**src/rtl/sample_interp_pkg.sv**
```systemverilog
// Shared types and sizing helpers for the sample interpolator.
package sample_interp_pkg;

  localparam int unsigned SAMPLE_W = 16;

  typedef logic signed [SAMPLE_W-1:0] sample_t;

  // Accumulator holds a 17-bit delta scaled by 2**rate_log2.
  function automatic int unsigned acc_width(input int unsigned rate_log2);
    return SAMPLE_W + 1 + rate_log2;
  endfunction

endpackage

```
**src/rtl/sample_fifo.sv**
```systemverilog
// Synchronous sample FIFO with a zero-latency head output.
module sample_fifo
  import sample_interp_pkg::*;
#(
  parameter int unsigned FIFO_LOG2 = 2
) (
  input  logic                i_clk,
  input  logic                i_res,
  input  logic                push,
  input  logic                pop,
  input  logic [SAMPLE_W-1:0] din,
  output logic [SAMPLE_W-1:0] dout,
  output logic                full,
  output logic                empty
);

  localparam int unsigned Depth = 2 ** FIFO_LOG2;
  localparam logic [FIFO_LOG2:0] DepthCnt = (FIFO_LOG2 + 1)'(Depth);

  logic [SAMPLE_W-1:0]  mem_q [Depth];
  logic [FIFO_LOG2-1:0] wr_ptr_q, rd_ptr_q;
  logic [FIFO_LOG2:0]   count_q, count_d;
  logic                 push_ok, pop_ok;

  assign full    = (count_q == DepthCnt);
  assign empty   = (count_q == '0);
  assign push_ok = push & ~full;
  assign pop_ok  = pop & ~empty;
  assign dout    = mem_q[rd_ptr_q];

  always_comb begin
    count_d = count_q;
    unique case ({push_ok, pop_ok})
      2'b10:   count_d = count_q + 1'b1;
      2'b01:   count_d = count_q - 1'b1;
      default: count_d = count_q;
    endcase
  end

  always_ff @(posedge i_clk or negedge i_res) begin
    if (!i_res) begin
      wr_ptr_q <= '0;
      rd_ptr_q <= '0;
      count_q  <= '0;
    end else begin
      if (push_ok) wr_ptr_q <= wr_ptr_q + 1'b1;
      if (pop_ok)  rd_ptr_q <= rd_ptr_q + 1'b1;
      count_q <= count_d;
    end
  end

  always_ff @(posedge i_clk) begin
    if (push_ok) mem_q[wr_ptr_q] <= din;
  end

endmodule

```
**src/rtl/sample_interpolator.sv**
```systemverilog
// Linear interpolator feeding the sigma-delta DAC: one new sample per 2**RATE_LOG2 clocks.
// Optional o_underrun_cnt port is enabled by defining SAMPLE_INTERP_UNDERRUN_CNT_EN.
module sample_interpolator
  import sample_interp_pkg::*;
#(
  parameter int unsigned RATE_LOG2 = 4,
  parameter int unsigned FIFO_LOG2 = 2
) (
  input  logic                i_clk,
  input  logic                i_res,
  input  logic [SAMPLE_W-1:0] i_sample,
  input  logic                i_valid,
  output logic                o_ready,
  output logic [SAMPLE_W-1:0] o_func,
  output logic                o_tick,
  output logic                o_underrun
`ifdef SAMPLE_INTERP_UNDERRUN_CNT_EN
  ,
  output logic [15:0]         o_underrun_cnt
`endif
);

  localparam int unsigned AccW = acc_width(RATE_LOG2);

  logic [RATE_LOG2-1:0]       phase_q;
  sample_t                    curr_q, curr_d, new_s;
  logic signed [SAMPLE_W:0]   delta_q, delta_d;
  logic signed [AccW-1:0]     acc_q, acc_d;
  logic                       tick, fifo_full, fifo_empty;
  logic [SAMPLE_W-1:0]        fifo_dout;
  logic                       unused_acc;

  assign tick       = &phase_q;
  assign o_ready    = ~fifo_full;
  assign o_tick     = tick;
  assign o_underrun = tick & fifo_empty;

  sample_fifo #(
    .FIFO_LOG2(FIFO_LOG2)
  ) u_fifo (
    .i_clk (i_clk),
    .i_res (i_res),
    .push  (i_valid & ~fifo_full),
    .pop   (tick & ~fifo_empty),
    .din   (i_sample),
    .dout  (fifo_dout),
    .full  (fifo_full),
    .empty (fifo_empty)
  );

  // On underrun the current value is repeated, giving a flat segment.
  always_comb begin
    new_s   = fifo_empty ? curr_q : sample_t'(fifo_dout);
    curr_d  = curr_q;
    delta_d = delta_q;
    acc_d   = acc_q + {{RATE_LOG2{delta_q[SAMPLE_W]}}, delta_q};
    if (tick) begin
      curr_d  = new_s;
      delta_d = {new_s[SAMPLE_W-1], new_s} - {curr_q[SAMPLE_W-1], curr_q};
      acc_d   = {curr_q[SAMPLE_W-1], curr_q, {RATE_LOG2{1'b0}}};
    end
  end

  always_ff @(posedge i_clk or negedge i_res) begin
    if (!i_res) begin
      phase_q <= '0;
      curr_q  <= '0;
      delta_q <= '0;
      acc_q   <= '0;
    end else begin
      phase_q <= phase_q + 1'b1;
      curr_q  <= curr_d;
      delta_q <= delta_d;
      acc_q   <= acc_d;
    end
  end

  // acc stays between old and new sample, so this slice cannot overflow.
  assign o_func     = acc_q[RATE_LOG2 +: SAMPLE_W];
  assign unused_acc = ^{acc_q[AccW-1], acc_q[RATE_LOG2-1:0]};

`ifdef SAMPLE_INTERP_UNDERRUN_CNT_EN
  logic [15:0] ucnt_q;

  always_ff @(posedge i_clk or negedge i_res) begin
    if (!i_res) begin
      ucnt_q <= '0;
    end else if (o_underrun && (ucnt_q != 16'hFFFF)) begin
      ucnt_q <= ucnt_q + 16'd1;
    end
  end

  assign o_underrun_cnt = ucnt_q;
`endif

endmodule
```
**config.mk**
```make
export PLATFORM = asap7
export DESIGN_NAME = sample_interpolator
export DESIGN_NICKNAME = d
export VERILOG_FILES = /design/src/rtl/sample_interp_pkg.sv /design/src/rtl/sample_fifo.sv /design/src/rtl/sample_interpolator.sv
export SDC_FILE = /design/constraint.sdc
export NUM_CORES = 1
export LEC_CHECK = 0
export ABC_AREA = 1
export BUFFER_PORTS_ARGS = -buffer_cell BUFx2_ASAP7_75t_R
export CAP_MARGIN = 20
export CORE_ASPECT_RATIO = 0.5
export CORE_MARGIN = 1.2
export CORE_UTILIZATION = 40
export CORNER = BC
export CTS_CLUSTER_DIAMETER = 10
export CTS_CLUSTER_SIZE = 28
export DETAILED_ROUTE_END_ITERATION = 6
export HOLD_SLACK_MARGIN = 10.0
export RECOVER_POWER = 25
export SKIP_LAST_GASP = 1
export SYNTH_ARGS = -nofsm -noshare
export SYNTH_HDL_FRONTEND = slang
export SYNTH_HIERARCHICAL = 1
export SYNTH_MINIMUM_KEEP_SIZE = 0
export SYNTH_SLANG_ARGS = --single-unit
export TNS_END_PERCENT = 5
```
**constraint.sdc**
```tcl
# times in ps, capacitances in fF
create_clock -name i_clk -period 855 [get_ports i_clk]
set_input_delay 171 -clock i_clk [delete_from_list [all_inputs] [get_ports i_clk]]
set_output_delay 171 -clock i_clk [all_outputs]
set_load 2 [all_outputs]
```
Yosys cells after proc, flatten, opt, wreduce, memory -nomap -nowiden
Memories as Yosys holds them, arrays and structs flattened.
Index checks and enable logic that the tools add are counted.
Widths: inputs -> output; s select.
{ "op_classes": {"mux": 5, "n_eq_ne": 3, "addsub": 7, "reduce_logical": 3, "n_bitwise": 7} }
{ "ops": {"columns": ["op", "n"], "rows": [
  ["$add 21x21->21", 1],
  ["$mux 21", 1],
  ["$sub 16x16->17", 1],
  ["$mux 16", 1],
  ["$pmux 3 s2", 1],
  ["$and 1x1->1", 5],
  ["$add 2x1->2 const B", 2],
  ["$add 4x1->4 const B", 1],
  ["$reduce_and 4->1", 1],
  ["$add 3x1->3 const B", 1],
  ["$eq 3x3->1 const B", 1],
  ["$logic_not 3->1", 1],
  ["$sub 3x1->3 const B", 1],
  ["$eq 2x1->1 const B", 1],
  ["$eq 2x2->1 const B", 1],
  ["$mux 1", 2],
  ["$not 1->1", 2],
  ["$reduce_bool 2->1", 1]
]} }
{ "word_totals": {"wordCells": 33, "input_bits": 19, "output_inout_bits": 19, "register_bits": 65, "ramBits": 64, "n_memories": 1} }
{ "memory_table": {"columns": ["name", "words", "width", "read_ports", "rd_clocked_by_memory_dff", "write_ports", "line_no", "text"], "rows": [
  ["u_fifo.mem_q", 4, 16, 1, 0, 1, "sample_fifo.sv:20", "logic [SAMPLE_W-1:0] mem_q [Depth];"]
]} }

Logic depth before layout (Yosys ltp)
Gate-level depths: netlist of run 1.
{ "logic_depth": {"ltp_word": 6, "ltp_mapped": 18, "mapped_depth_nobuf": 16} }

By module
The synthesis of run 1 kept the hierarchy.
{ "by_module_without_submodules": {"columns": ["module", "area_per_inst_um2", "cells_each", "n_inst", "seq_area_each_um2"], "rows": [
  ["sample_interpolator", 73.206, 570, 1, 21.608],
  ["sample_fifo", 46.918, 339, 1, 21.316]
]} }

Worst setup path before layout of run 1
No wires, ideal clock.
{ "synth_timing": {"kind": "register to output", "startpoint": "reg u_fifo.count_q[2]", "endpoint": "out o_underrun", "stages_incl_launch_ff": 8, "arrival_ps": 189.8, "setup_slack_ps": 494.2, "t_required_ps": 684.0, "path_buffers": 4, "cell_sequence": "DFFASRHQNx1 INVx1 NOR2x1 BUFx6f BUFx12f BUFx12f BUFx2 AND2x2"} }
{ "synth_via": {"elab_chain_len": 2} }
{ "synth_lines": {"columns": ["element", "line_no", "text"], "rows": [
  ["start, declared", "sample_fifo.sv:22", "logic [FIFO_LOG2:0] count_q, count_d;"],
  ["start signal, assigned", "sample_fifo.sv:48", "count_q <= count_d;"],
  ["$logic_not 3->1", "sample_fifo.sv:26", "assign empty = (count_q == '0);"],
  ["net fifo_empty", "sample_interpolator.sv:29", "logic tick, fifo_full, fifo_empty;"],
  ["$and 1x1->1", "sample_interpolator.sv:36", "assign o_underrun = tick & fifo_empty;"],
  ["end, declared", "sample_interpolator.sv:16", "output logic o_underrun"]
]} }
The timed path passes the listed nets, and every way through them passes these cells.

Worst setup path after layout of run 1
{ "layout_timing": {"startpoint": "reg u_fifo.rd_ptr_q[1]", "endpoint": "reg delta_q[15]"} }
{ "layout_via": {"elab_chain_len": 3} }
{ "layout_lines": {"columns": ["element", "line_no", "text"], "rows": [
  ["start, declared", "sample_fifo.sv:21", "logic [FIFO_LOG2-1:0] wr_ptr_q, rd_ptr_q;"],
  ["start signal, assigned", "sample_fifo.sv:47", "if (pop_ok) rd_ptr_q <= rd_ptr_q + 1'b1;"],
  ["$mem_v2 4x16", null, null],
  ["net fifo_dout[3]", "sample_interpolator.sv:30", "logic [SAMPLE_W-1:0] fifo_dout;"],
  ["$mux 16", "sample_interpolator.sv:53", "new_s = fifo_empty ? curr_q : sample_t'(fifo_dout);"],
  ["$sub 16x16->17", "sample_interpolator.sv:59", "delta_d = {new_s[SAMPLE_W-1], new_s} - {curr_q[SAMPLE_W-1], curr_q};"],
  ["end signal, assigned", "sample_interpolator.sv:73", "delta_q <= delta_d;"],
  ["end, declared", "sample_interpolator.sv:27", "logic signed [SAMPLE_W:0] delta_q, delta_d;"]
]} }
The timed path passes the listed nets, and every way through them passes these cells.
A chain may end at the register's enable or synchronous reset.

==> out/qor.csv, run 1 <==
stage;metric;value;unit
layout;most-common-layout-cells;125 x NAND2x1, 119 x AO21x1, 86 x INVx1, 73 x OA21x2, 71 x NOR2x1;
yosys;async_flop_share;50.00;%
layout;drive_gt1_share;27.86;%
yosys;syn_inst;909;
worst_setup_path;critPathCaptureType;flip-flop;
floorplan;fp-row-count;44;
place;globalplace.congestion;0.5263;
detailed_routing;wl_m2;1.001;mm
detailed_routing;dr_total_vias;7397;
worst_setup_path;worstPathArrival;540;ps
worst_setup_path;path_buf_inv;2;
detailed_routing;drtIter0Drc;95;
floorplan;start_util;41.34;%
layout;fill_cells;1419;
timing;timing.final.crit_share;58.33;%
yosys;synthDistinctLibCells;38;
layout;num_antenna_cells;0;
timing;final_hold_viol_count;0;
timing;finalCriticalPeriod;498.7;ps
worst_hold_path;hold_path.class;flip-flop to flip-flop;
grt;grt_pass1_vias;6704;
timing;skew;6.471;ps
worst_setup_path;timing.rr.start;u_fifo/rd_ptr_q[1];
timing;fin_setup_tns;0;ps
timing;max_freq;2005;MHz
place;dp_hpwl;1.486;mm
detailed_routing;wl;2.082;mm
clock_tree;h-tree-depth;4;
grt;grt_use_total;6.571;%
yosys;synth_area_leader_cell;DFFASRHQNx1;
layout;final_common_cell;NAND2x1;
floorplan;ios;38;
layout;fin_nets;996;
clock_tree;numClockSinks;128;
worst_setup_path;path_cells;INVx1 -> AO21x1 -> AO21x1 -> NAND2x1 -> NOR2x1 -> NAND2x1 -> INVx1 -> NOR2x2 -> NAND2x1 -> OAI21x1 -> NAND3x1 -> OAI21x1 -> AOI221x1 -> FAx1 -> AO21x1;
status;status;complete, no violations;
detailed_routing;drtAntennaViolNets;0;
yosys;syn_area;120.1;um2
floorplan;coreArea;290.6;um2
yosys;ys_seq_elements;128;
clock_tree;hold_buffers;0;
floorplan;die_x;26.91;um
worst_setup_path;r2r_slack;356;ps
clock_tree;clockBufferDepth;2;
timing;worst_slew_pin_slew;221.2;ps
worst_setup_path;cp_slowest_stage_delay;113;ps
yosys;ys.flop_type;DFFHQNx1;
detailed_routing;via_per_inst;6.881;
layout;syn2layout_area_growth;8.799;%
detailed_routing;m3_wirelength;943;um
detailed_routing;drc;0;
detailed_routing;routedWlPerCell;1.937;um
timing;slew_viol_final;0;
worst_hold_path;hold_depth;0;
worst_setup_path;cp_slowest_cell;INVx1;
detailed_routing;drtPass1Iterations;4;
worst_setup_path;reg2reg_to;delta_q[15];
worst_setup_path;cp.required;896;ps
worst_hold_path;whs_endpoint;phase_q[0];
worst_setup_path;setup.worst_path.start_class;flip-flop;
run;max_cap_violations;0;
clock_tree;path_clk_slew;10;ps
grt;grt_pass1_wl;3.351;mm
yosys;syn_avg_cell_area;0.1322;um2
place;port_buffers;37;
worst_setup_path;cp_top_family;buffers and inverters;
timing;final-setup-viol-count;0;
yosys;seq_area_frac_synth;35.73;%
floorplan;dieArea;394.3;um2
clock_tree;cts-root-buf;BUFx8;
detailed_routing;wl_m4;102;um
timing;max-slew-margin-rel;30.89;%
worst_setup_path;path_class;flip-flop to flip-flop;
yosys;synth_top_area_share;20.20;%
clock_tree;clock_latency;60;ps
clock_tree;cts_tree;done;
worst_hold_path;hp-start;phase_q[0];
yosys;synth_area_leaders;DFFASRHQNx1 20%, DFFHQNx1 16%, NAND2x1 9.1%;
clock_tree;postCtsSetupBuffers;0;
timing;rsz0062_at_grt;false;
worst_setup_path;path_depth;15;
clock_tree;ctsResizeCount;0;
yosys;ys_warn_count;33;
worst_setup_path;r2r_cells;15;
grt;gr-total-overflow;0;
grt;grt_max_degree;65;
floorplan;fp.dieH;14.65;um
clock_tree;cts_buffers;17;
worst_setup_path;cp_max_fo;33;
cells in the mapped netlist (3+ instances only):
cell type	count
NAND2x1	125
AO21x1	119
INVx1	87
OA21x2	73
NOR2x1	71
DFFASRHQNx1	64
DFFHQNx1	64
AND2x2	40
AOI21x1	39
BUFx2	38
OAI21x1	37
XOR2x2	27
XNOR2x2	19
AOI211x1	14
NOR2x2	13
AND3x4	9
BUFx6f	8
MAJx2	8
NAND3x1	7
AND3x1	6
NAND2x2	6
NOR3x1	5
BUFx3	4
OR2x2	4
BUFx12f	3
FAx1	3
layout make-up:
| class | count | area (um2) | share of cell area [%] |
|---|---|---|---|
| tie cells | 64 | 2.799 | 2.142 |
| clock buffers | 27 | 7.290 | 5.578 |
| flip-flops and latches | 128 | 42.92 | 32.84 |
| inverters | 88 | 3.907 | 2.990 |
| repair buffers | 39 | 2.858 | 2.187 |
| multi-input cells | 636 | 67.91 | 51.96 |
| well taps | 88 | 2.566 | 1.963 |
| clock inverters | 5 | 0.4374 | 0.3347 |
sequential cells by signal, summed over array words and instances, names as in the netlist:
signal	count
u_fifo/mem_q	64
u_fifo/wr_ptr_q	2
acc_q	20
u_fifo/rd_ptr_q	2
phase_q	4
curr_q	16
delta_q	17
u_fifo/count_q	3
metal layers:
layer,vias up,GRT usage [%],part of all wire (%)
M6,0,0,0
M2,4133,16.68,48
M7,-,0,0
M4,38,1.998,4.9
M3,228,11.97,45
M1,2998,-,-
M5,0,1.423,1.6
worst register-to-register path, stage delays in order (launching register included):
cell         delay, ps
DFFASRHQNx1        112
INVx1              117
AO21x1              45
AO21x1              18
NAND2x1             14
NOR2x1              14
NAND2x1             16
INVx1               12
NOR2x2              14
NAND2x1             14
OAI21x1             16
NAND3x1             12
OAI21x1             15
AOI221x1            17
FAx1                31
AO21x1              16
kinds of logic after synthesis:
group | Yosys count | share of synthesized area (%)
and+or+nand+nor | 290 | 23.75
AOI/OAI and AO/OA | 286 | 24.82
buffers and inverters | 143 | 7.659
DFF | 128 | 35.73
xor gates and xnor gates | 49 | 6.578
adders and majority gates | 11 | 1.384
other | 2 | 0.07282
how the worst max path moves through the flow:
stage                             from     endpoint  slack, ps
floorplan            u_fifo/count_q[2]   o_underrun        494
finish              u_fifo/rd_ptr_q[1]  delta_q[15]        356
global placement    u_fifo/rd_ptr_q[1]  delta_q[16]        367
CTS                 u_fifo/rd_ptr_q[1]  delta_q[15]        357
global route        u_fifo/rd_ptr_q[1]  delta_q[15]        330
detailed placement  u_fifo/rd_ptr_q[1]  delta_q[15]        364
metrics by stage:
stage          instance area (um2)  util [%]  worst slack, ps  hold slack (ps)  cells
5_1_grt                      130.7     44.97            329.9            40.24   1075
6_report                     130.7     44.97            356.3            39.13   1075
2_1_floorplan                122.8         -            494.2            37.94    971
4_1_cts                      130.7     44.98            356.5            39.31   1075
3_3_place_gp                 123.0     42.32            367.1            39.69   1043
3_5_place_dp                 123.0     42.32            363.9            40.75   1043
Power of run 1 is not shown: default switching activity piles up to over one toggle a cycle in this logic, so the estimate is an artifact.
==> run 2, diff against run 1 <==
clock period = 470 ps   (was 855 ps; I/O delays follow)
==> out/qor.csv, run 2 (synthesis gave the netlist of run 1 again) <==
stage;metric;value;unit;change
worst_setup_path;cp.required;512;ps;-384 ps
run;max_cap_violations;0;;unchanged
timing;worst_slew_pin_slew;221.5;ps;+0.3624 ps
grt;grt_pass1_vias;6934;;+3.4%
floorplan;die_x;26.91;um;unchanged
clock_tree;hold_buffers;0;;unchanged
layout;fin_nets;1001;;+0.50%
timing;rsz0062_at_grt;false;;
worst_setup_path;worstPathArrival;410;ps;-130 ps
layout;num_antenna_cells;0;;unchanged
timing;max-slew-margin-rel;30.78;%;-0.11 points
grt;gr-total-overflow;0;;unchanged
clock_tree;cts_tree;done;;
grt;grt_use_total;6.764;%;+0.19 points
timing;final-setup-viol-count;0;;unchanged
detailed_routing;drtAntennaViolNets;0;;unchanged
floorplan;coreArea;290.6;um2;unchanged
floorplan;ios;38;;unchanged
timing;timing.hold.ws;39.04;ps;-0.09390 ps
worst_setup_path;cp_max_fo;19;;-42%
grt;grt_pass1_wl;3.417;mm;+2.0%
floorplan;fp-row-count;44;;unchanged
layout;reg_top3;u_fifo/mem_q (64), acc_q (20), delta_q (17);;
worst_hold_path;hold_path.class;flip-flop to flip-flop;;
timing;timing.final.crit_share;78.17;%;+20 points
timing;slew_viol_final;0;;unchanged
clock_tree;ctsResizeCount;0;;unchanged
timing;finalCriticalPeriod;367.4;ps;-131.3 ps
layout;largest_register_ffs;64;;unchanged
detailed_routing;drc;0;;unchanged
timing;max_freq;2722;MHz;+36%
detailed_routing;wl;2.107;mm;+1.2%
worst_setup_path;critPathCaptureType;flip-flop;;
layout;syn2layout_area_growth;9.115;%;
detailed_routing;drtPass1Iterations;3;;-1
status;status;complete, no violations;;
clock_tree;clockBufferDepth;2;;unchanged
grt;grt_max_degree;65;;unchanged
timing;final_hold_viol_count;0;;unchanged
timing;fin_setup_tns;0;ps;unchanged
clock_tree;path_clk_slew;9;ps;about the same
floorplan;start_util;41.34;%;unchanged
clock_tree;h-tree-depth;4;;unchanged
worst_setup_path;crit_path_start;u_fifo/rd_ptr_q[0];;
detailed_routing;drtIter0Drc;122;;+28%
place;dp_hpwl;1.541;mm;+3.7%
timing;skew;4.238;ps;-2.233 ps
floorplan;fp.dieH;14.65;um;unchanged
worst_hold_path;hp-start;phase_q[0];;
layout;most-common-layout-cells;125 x NAND2x1, 119 x AO21x1, 86 x INVx1, 73 x OA21x2, 71 x NOR2x1;;
layout;fin_area;131.1;um2;+0.29%
layout;final_common_cell;NAND2x1;;
layout;post-route-util;45.10;%;+0.13 points
floorplan;dieArea;394.3;um2;unchanged
worst_setup_path;timing.rr.start;u_fifo/rd_ptr_q[0];;
clock_tree;numClockSinks;128;;unchanged
detailed_routing;via_per_inst;7.006;;+1.8%
place;port_buffers;37;;unchanged
detailed_routing;dr_total_vias;7559;;+2.2%
clock_tree;cts_buffers;17;;unchanged
layout;top_register;u_fifo/mem_q;;
worst_setup_path;path_class;flip-flop to flip-flop;;
place;globalplace.congestion;0.5321;;+1.1%
worst_setup_path;setup.worst_path.start_class;flip-flop;;
clock_tree;cts-root-buf;BUFx8;;
place;postPlaceCellArea;123.4;um2;+0.36%
clock_tree;clock_latency;59;ps;about the same
layout;drive_gt1_share;28.15;%;+0.29 points
clock_tree;postCtsSetupBuffers;0;;unchanged
detailed_routing;routedWlPerCell;1.953;um;+0.83%
==> run 2: path summary, 6_finish.rpt <==
| path | endpoint | slack [ps] | cells past startpoint |
|---|---|---|---|
| max reg2reg | delta_q[15] | 103 | 16 |
| max in group asynchronous | acc_q[17] | 345 | 1 |
| min | phase_q[0] | 39 | 0 |
| min reg2reg | phase_q[0] | 39 | 0 |
| min in group asynchronous | acc_q[4] | 77 | 1 |
| max | delta_q[15] | 103 | 16 |
==> run 2: metrics by stage <==
step / cells / setup WS [ps]
after floorplan: 971 / 145.6
after global placement: 1048 / 112.7
after detailed placement: 1048 / 106.7
final: 1079 / 102.6
after CTS: 1079 / 99.65
after global routing: 1079 / 82.29
==> run 2: area by class of cell <==
cell class	count	area [um2]
sequential	128	42.92
clock buffer	25	7.159
clock inverter	6	0.4957
inverter	88	3.907
tie	64	2.799
multi-input combinational	636	67.91
timing repair buffer	44	3.310
fill	1410	159.5
tap	88	2.566
==> run 2: worst max-delay path, stage by stage (launching register included) <==
cell and delay, ps:
DFFASRHQNx1 39, BUFx3 27, INVx1 46, AO21x1 26, AO21x1 17, NAND2x1 14
NOR2x1 14, NAND2x1 16, INVx1 12, NOR2x2 13, NAND2x1 13, OAI21x1 16
NAND3x1 12, OAI21x1 14, AOI221x1 18, FAx1 31, AO21x1 15
==> run 2: per-layer routing <==
metal | vias to the layer above | wire length, um | global-route usage, %
M7 | - | 0 | 0
M6 | 0 | 0 | 0
M5 | 0 | 47 | 1.883
M4 | 47 | 121 | 1.979
M3 | 249 | 953 | 12.58
M2 | 4258 | 984 | 16.58
M1 | 3005 | - | -
Power of run 2 is left out for the same reason.
==> run 3, diff against run 2 <==
ABC_AREA = 0   (was 1)
clock period = 350 ps   (was 470 ps; I/O delays follow)
==> out/qor.csv, run 3 <==
stage;metric;value;unit;change
floorplan;fp-row-count;44;;unchanged
layout;syn2layout_area_growth;11.21;%;
detailed_routing;drtPass1Iterations;4;;+1
grt;grt_use_total;7.053;%;+0.29 points
timing;timing.final.crit_share;99.48;%;+21 points
yosys;syn_avg_cell_area;0.1310;um2;-0.85%
yosys;synth.most_common_cell;NAND2x1;;
place;postPlaceCellArea;123.7;um2;+0.19%
yosys;synth_comb_area_leader;compound AO/OA/AOI/OAI gates;;
clock_tree;hold_buffers;0;;unchanged
layout;most-common-layout-cells;100 x NAND2x1, 87 x AO21x1, 86 x OA21x2, 72 x INVx1;;
layout;top_register;u_fifo/mem_q;;
clock_tree;path_clk_slew;10;ps;about the same
timing;rsz0062_at_grt;true;;
yosys;synthDistinctLibCells;46;;+21%
run;max_cap_violations;0;;unchanged
detailed_routing;dr_total_vias;7945;;+5.1%
timing;max-slew-margin-rel;52.49;%;+22 points
timing;finalCriticalPeriod;348.2;ps;-19.20 ps
worst_setup_path;cp_top_family;compound AO/OA/AOI/OAI gates;;
floorplan;dieArea;389.5;um2;-1.2%
yosys;yosys.area_share.simple;21.74;%;-2.0 points
yosys;synth.cells.most_frequent;100 x NAND2x1, 91 x AO21x1, 86 x OA21x2;;
timing;slew_viol_final;0;;unchanged
worst_setup_path;path_cells;BUFx6f -> BUFx6f -> NAND2x1 -> OA211x2 -> AO21x2 -> OR3x1 -> AND2x2 -> AO32x1 -> AO32x1 -> AO21x1 -> AO221x2 -> NAND3x2 -> FAx1 -> AO21x1;;
yosys;synth_xor_xnor_area_share;8.555;%;+2.0 points
layout;reg_top3;u_fifo/mem_q (64), acc_q (20), delta_q (17);;
place;globalplace.congestion;0.5384;;+1.2%
detailed_routing;routedWlPerCell;2.030;um;+4.0%
clock_tree;numClockSinks;128;;unchanged
layout;largest_register_ffs;64;;unchanged
detailed_routing;drtAntennaViolNets;0;;unchanged
grt;grt_max_degree;53;;-18%
timing;fin_setup_tns;0;ps;unchanged
layout;drive_gt1_share;38.21;%;+10 points
detailed_routing;wl;2.219;mm;+5.3%
timing;worst_slew_pin_slew;152.0;ps;-69.49 ps
floorplan;fp.dieH;14.57;um;-0.59%
yosys;syn_inst;904;;-0.55%
grt;grt_pass1_wl;3.505;mm;+2.6%
floorplan;die_x;26.74;um;-0.64%
worst_setup_path;worstPathArrival;390;ps;-19 ps
floorplan;coreArea;288.0;um2;-0.88%
worst_setup_path;setup.worst_path.start_class;flip-flop;;
status;status;complete, no violations;;
yosys;syn_area;118.4;um2;-1.4%
layout;final_common_cell;NAND2x1;;
worst_setup_path;path_class;flip-flop to flip-flop;;
grt;gr-total-overflow;0;;unchanged
place;dp_hpwl;1.594;mm;+3.4%
clock_tree;cts_buffers;17;;unchanged
clock_tree;cts_tree;done;;
layout;num_antenna_cells;0;;unchanged
worst_setup_path;path_buf_inv;2;;-1
detailed_routing;via_per_inst;7.269;;+3.8%
yosys;synth_top_area_share;20.48;%;+0.29 points
timing;final_hold_viol_count;0;;unchanged
yosys;synth_area_leaders;DFFASRHQNx1 20%, DFFHQNx1 16%, OA21x2 7.4%;;
floorplan;start_util;41.12;%;-0.21 points
yosys;ys_warn_count;33;;unchanged
clock_tree;clockBufferDepth;2;;unchanged
clock_tree;h-tree-depth;4;;unchanged
grt;grt_pass1_vias;7045;;+1.6%
timing;final-setup-viol-count;0;;unchanged
yosys;synth_area_leader_cell;DFFASRHQNx1;;
timing;max_freq;2872;MHz;+5.5%
floorplan;ios;38;;unchanged
worst_setup_path;cp_slowest_cell;DFFASRHQNx1;;
worst_hold_path;hold_path.class;input pin to flip-flop;;
timing;skew;8.878;ps;+4.640 ps
yosys;ys.flop_type;DFFHQNx1;;
yosys;synthAdderAreaFrac;2.290;%;+0.91 points
clock_tree;clock_latency;63;ps;+4 ps
worst_setup_path;cp_slowest_stage_delay;50;ps;+4 ps
detailed_routing;drtIter0Drc;159;;+30%
yosys;synth_compound_area_share;23.45;%;-1.4 points
clock_tree;cts-root-buf;BUFx8;;
yosys;seq_area_frac_synth;36.24;%;+0.51 points
worst_setup_path;cp.required;392;ps;-120 ps
yosys;ys_seq_elements;128;;unchanged
layout;fin_area;131.7;um2;+0.50%
yosys;async_flop_share;50.00;%;unchanged
worst_setup_path;cp_max_fo;6;;-13
detailed_routing;drc;0;;unchanged
place;port_buffers;37;;unchanged
worst_setup_path;critPathCaptureType;flip-flop;;
layout;fin_nets;1014;;+1.3%
[run 3: cell count changes in the layout (fill, tap and decap cells not counted), moves of 16 or more]
cell,before,now
NAND2x1,125,100
OR3x1,0,24
BUFx3,7,29
OA211x2,0,32
AND3x1,6,31
AOI21x1,39,6
AO21x1,119,87
NOR2x1,71,55
OR2x2,4,22
OAI21x1,37,18
[run 3: worst paths after layout]
kind,cells after the start,slack [ps],end,from
max in group asynchronous,2,231,delta_q[3],i_res
min in group asynchronous,1,32,acc_q[19],i_res
hold reg to reg,0,41,phase_q[0],phase_q[0]
setup / recovery,14,2,delta_q[15],u_fifo/rd_ptr_q[0]
setup reg to reg,14,2,delta_q[15],u_fifo/rd_ptr_q[0]
hold / removal,2,25,u_fifo/mem_q[3][3],i_sample[3]
[run 3: routing by layer]
metal	wire length, um	global-route usage [%]	up-vias
M2	1043	18.31	4468
M6	0	0	0
M3	987	12.49	309
M7	0	0	-
M4	145	2.072	49
M5	43	1.634	0
M1	-	-	3119
[run 3: cell type report]
type | count | area, um2
fillers | 1490 | 156.3
multi-input cells | 633 | 66.43
flip-flops and latches | 128 | 42.92
repair buffers | 75 | 6.503
clock buffers | 22 | 6.167
inverters | 73 | 3.237
tie cells | 64 | 2.799
well taps | 88 | 2.566
clock inverters | 10 | 1.108
[run 3: stage by stage]
| step | hold slack [ps] | instances | utilization [%] | setup slack (ps) |
|---|---|---|---|---|
| 6_report | 25.36 | 1093 | 45.73 | 1.807 |
| 5_1_grt | 23.48 | 1093 | 45.73 | -7.126 |
| 4_1_cts | 22.29 | 1091 | 45.67 | -0.1325 |
| 3_5_place_dp | 42.92 | 1054 | 42.93 | 2.442 |
| 3_3_place_gp | 41.84 | 1054 | 42.93 | 2.849 |
| 2_1_floorplan | 40.45 | 966 | - | -1.688 |
[run 3: logic make-up after synthesis]
group                      after synthesis
adders and majority gates               19
xor gates and xnor gates                63
and+or+nand+nor                        286
other                                    2
buffers and inverters                  141
AOI/OAI and AO/OA                      265
DFF                                    128
[run 3: what timing repair did]
item	in CTS	in global routing
pin swaps	7	2
setup buffers	3	2
endpoints found under the setup margin	2	3
endpoints found under the hold margin	0	0
cloned	2	0
gates resized for setup	8	2
Power of run 3 is left out for the same reason.
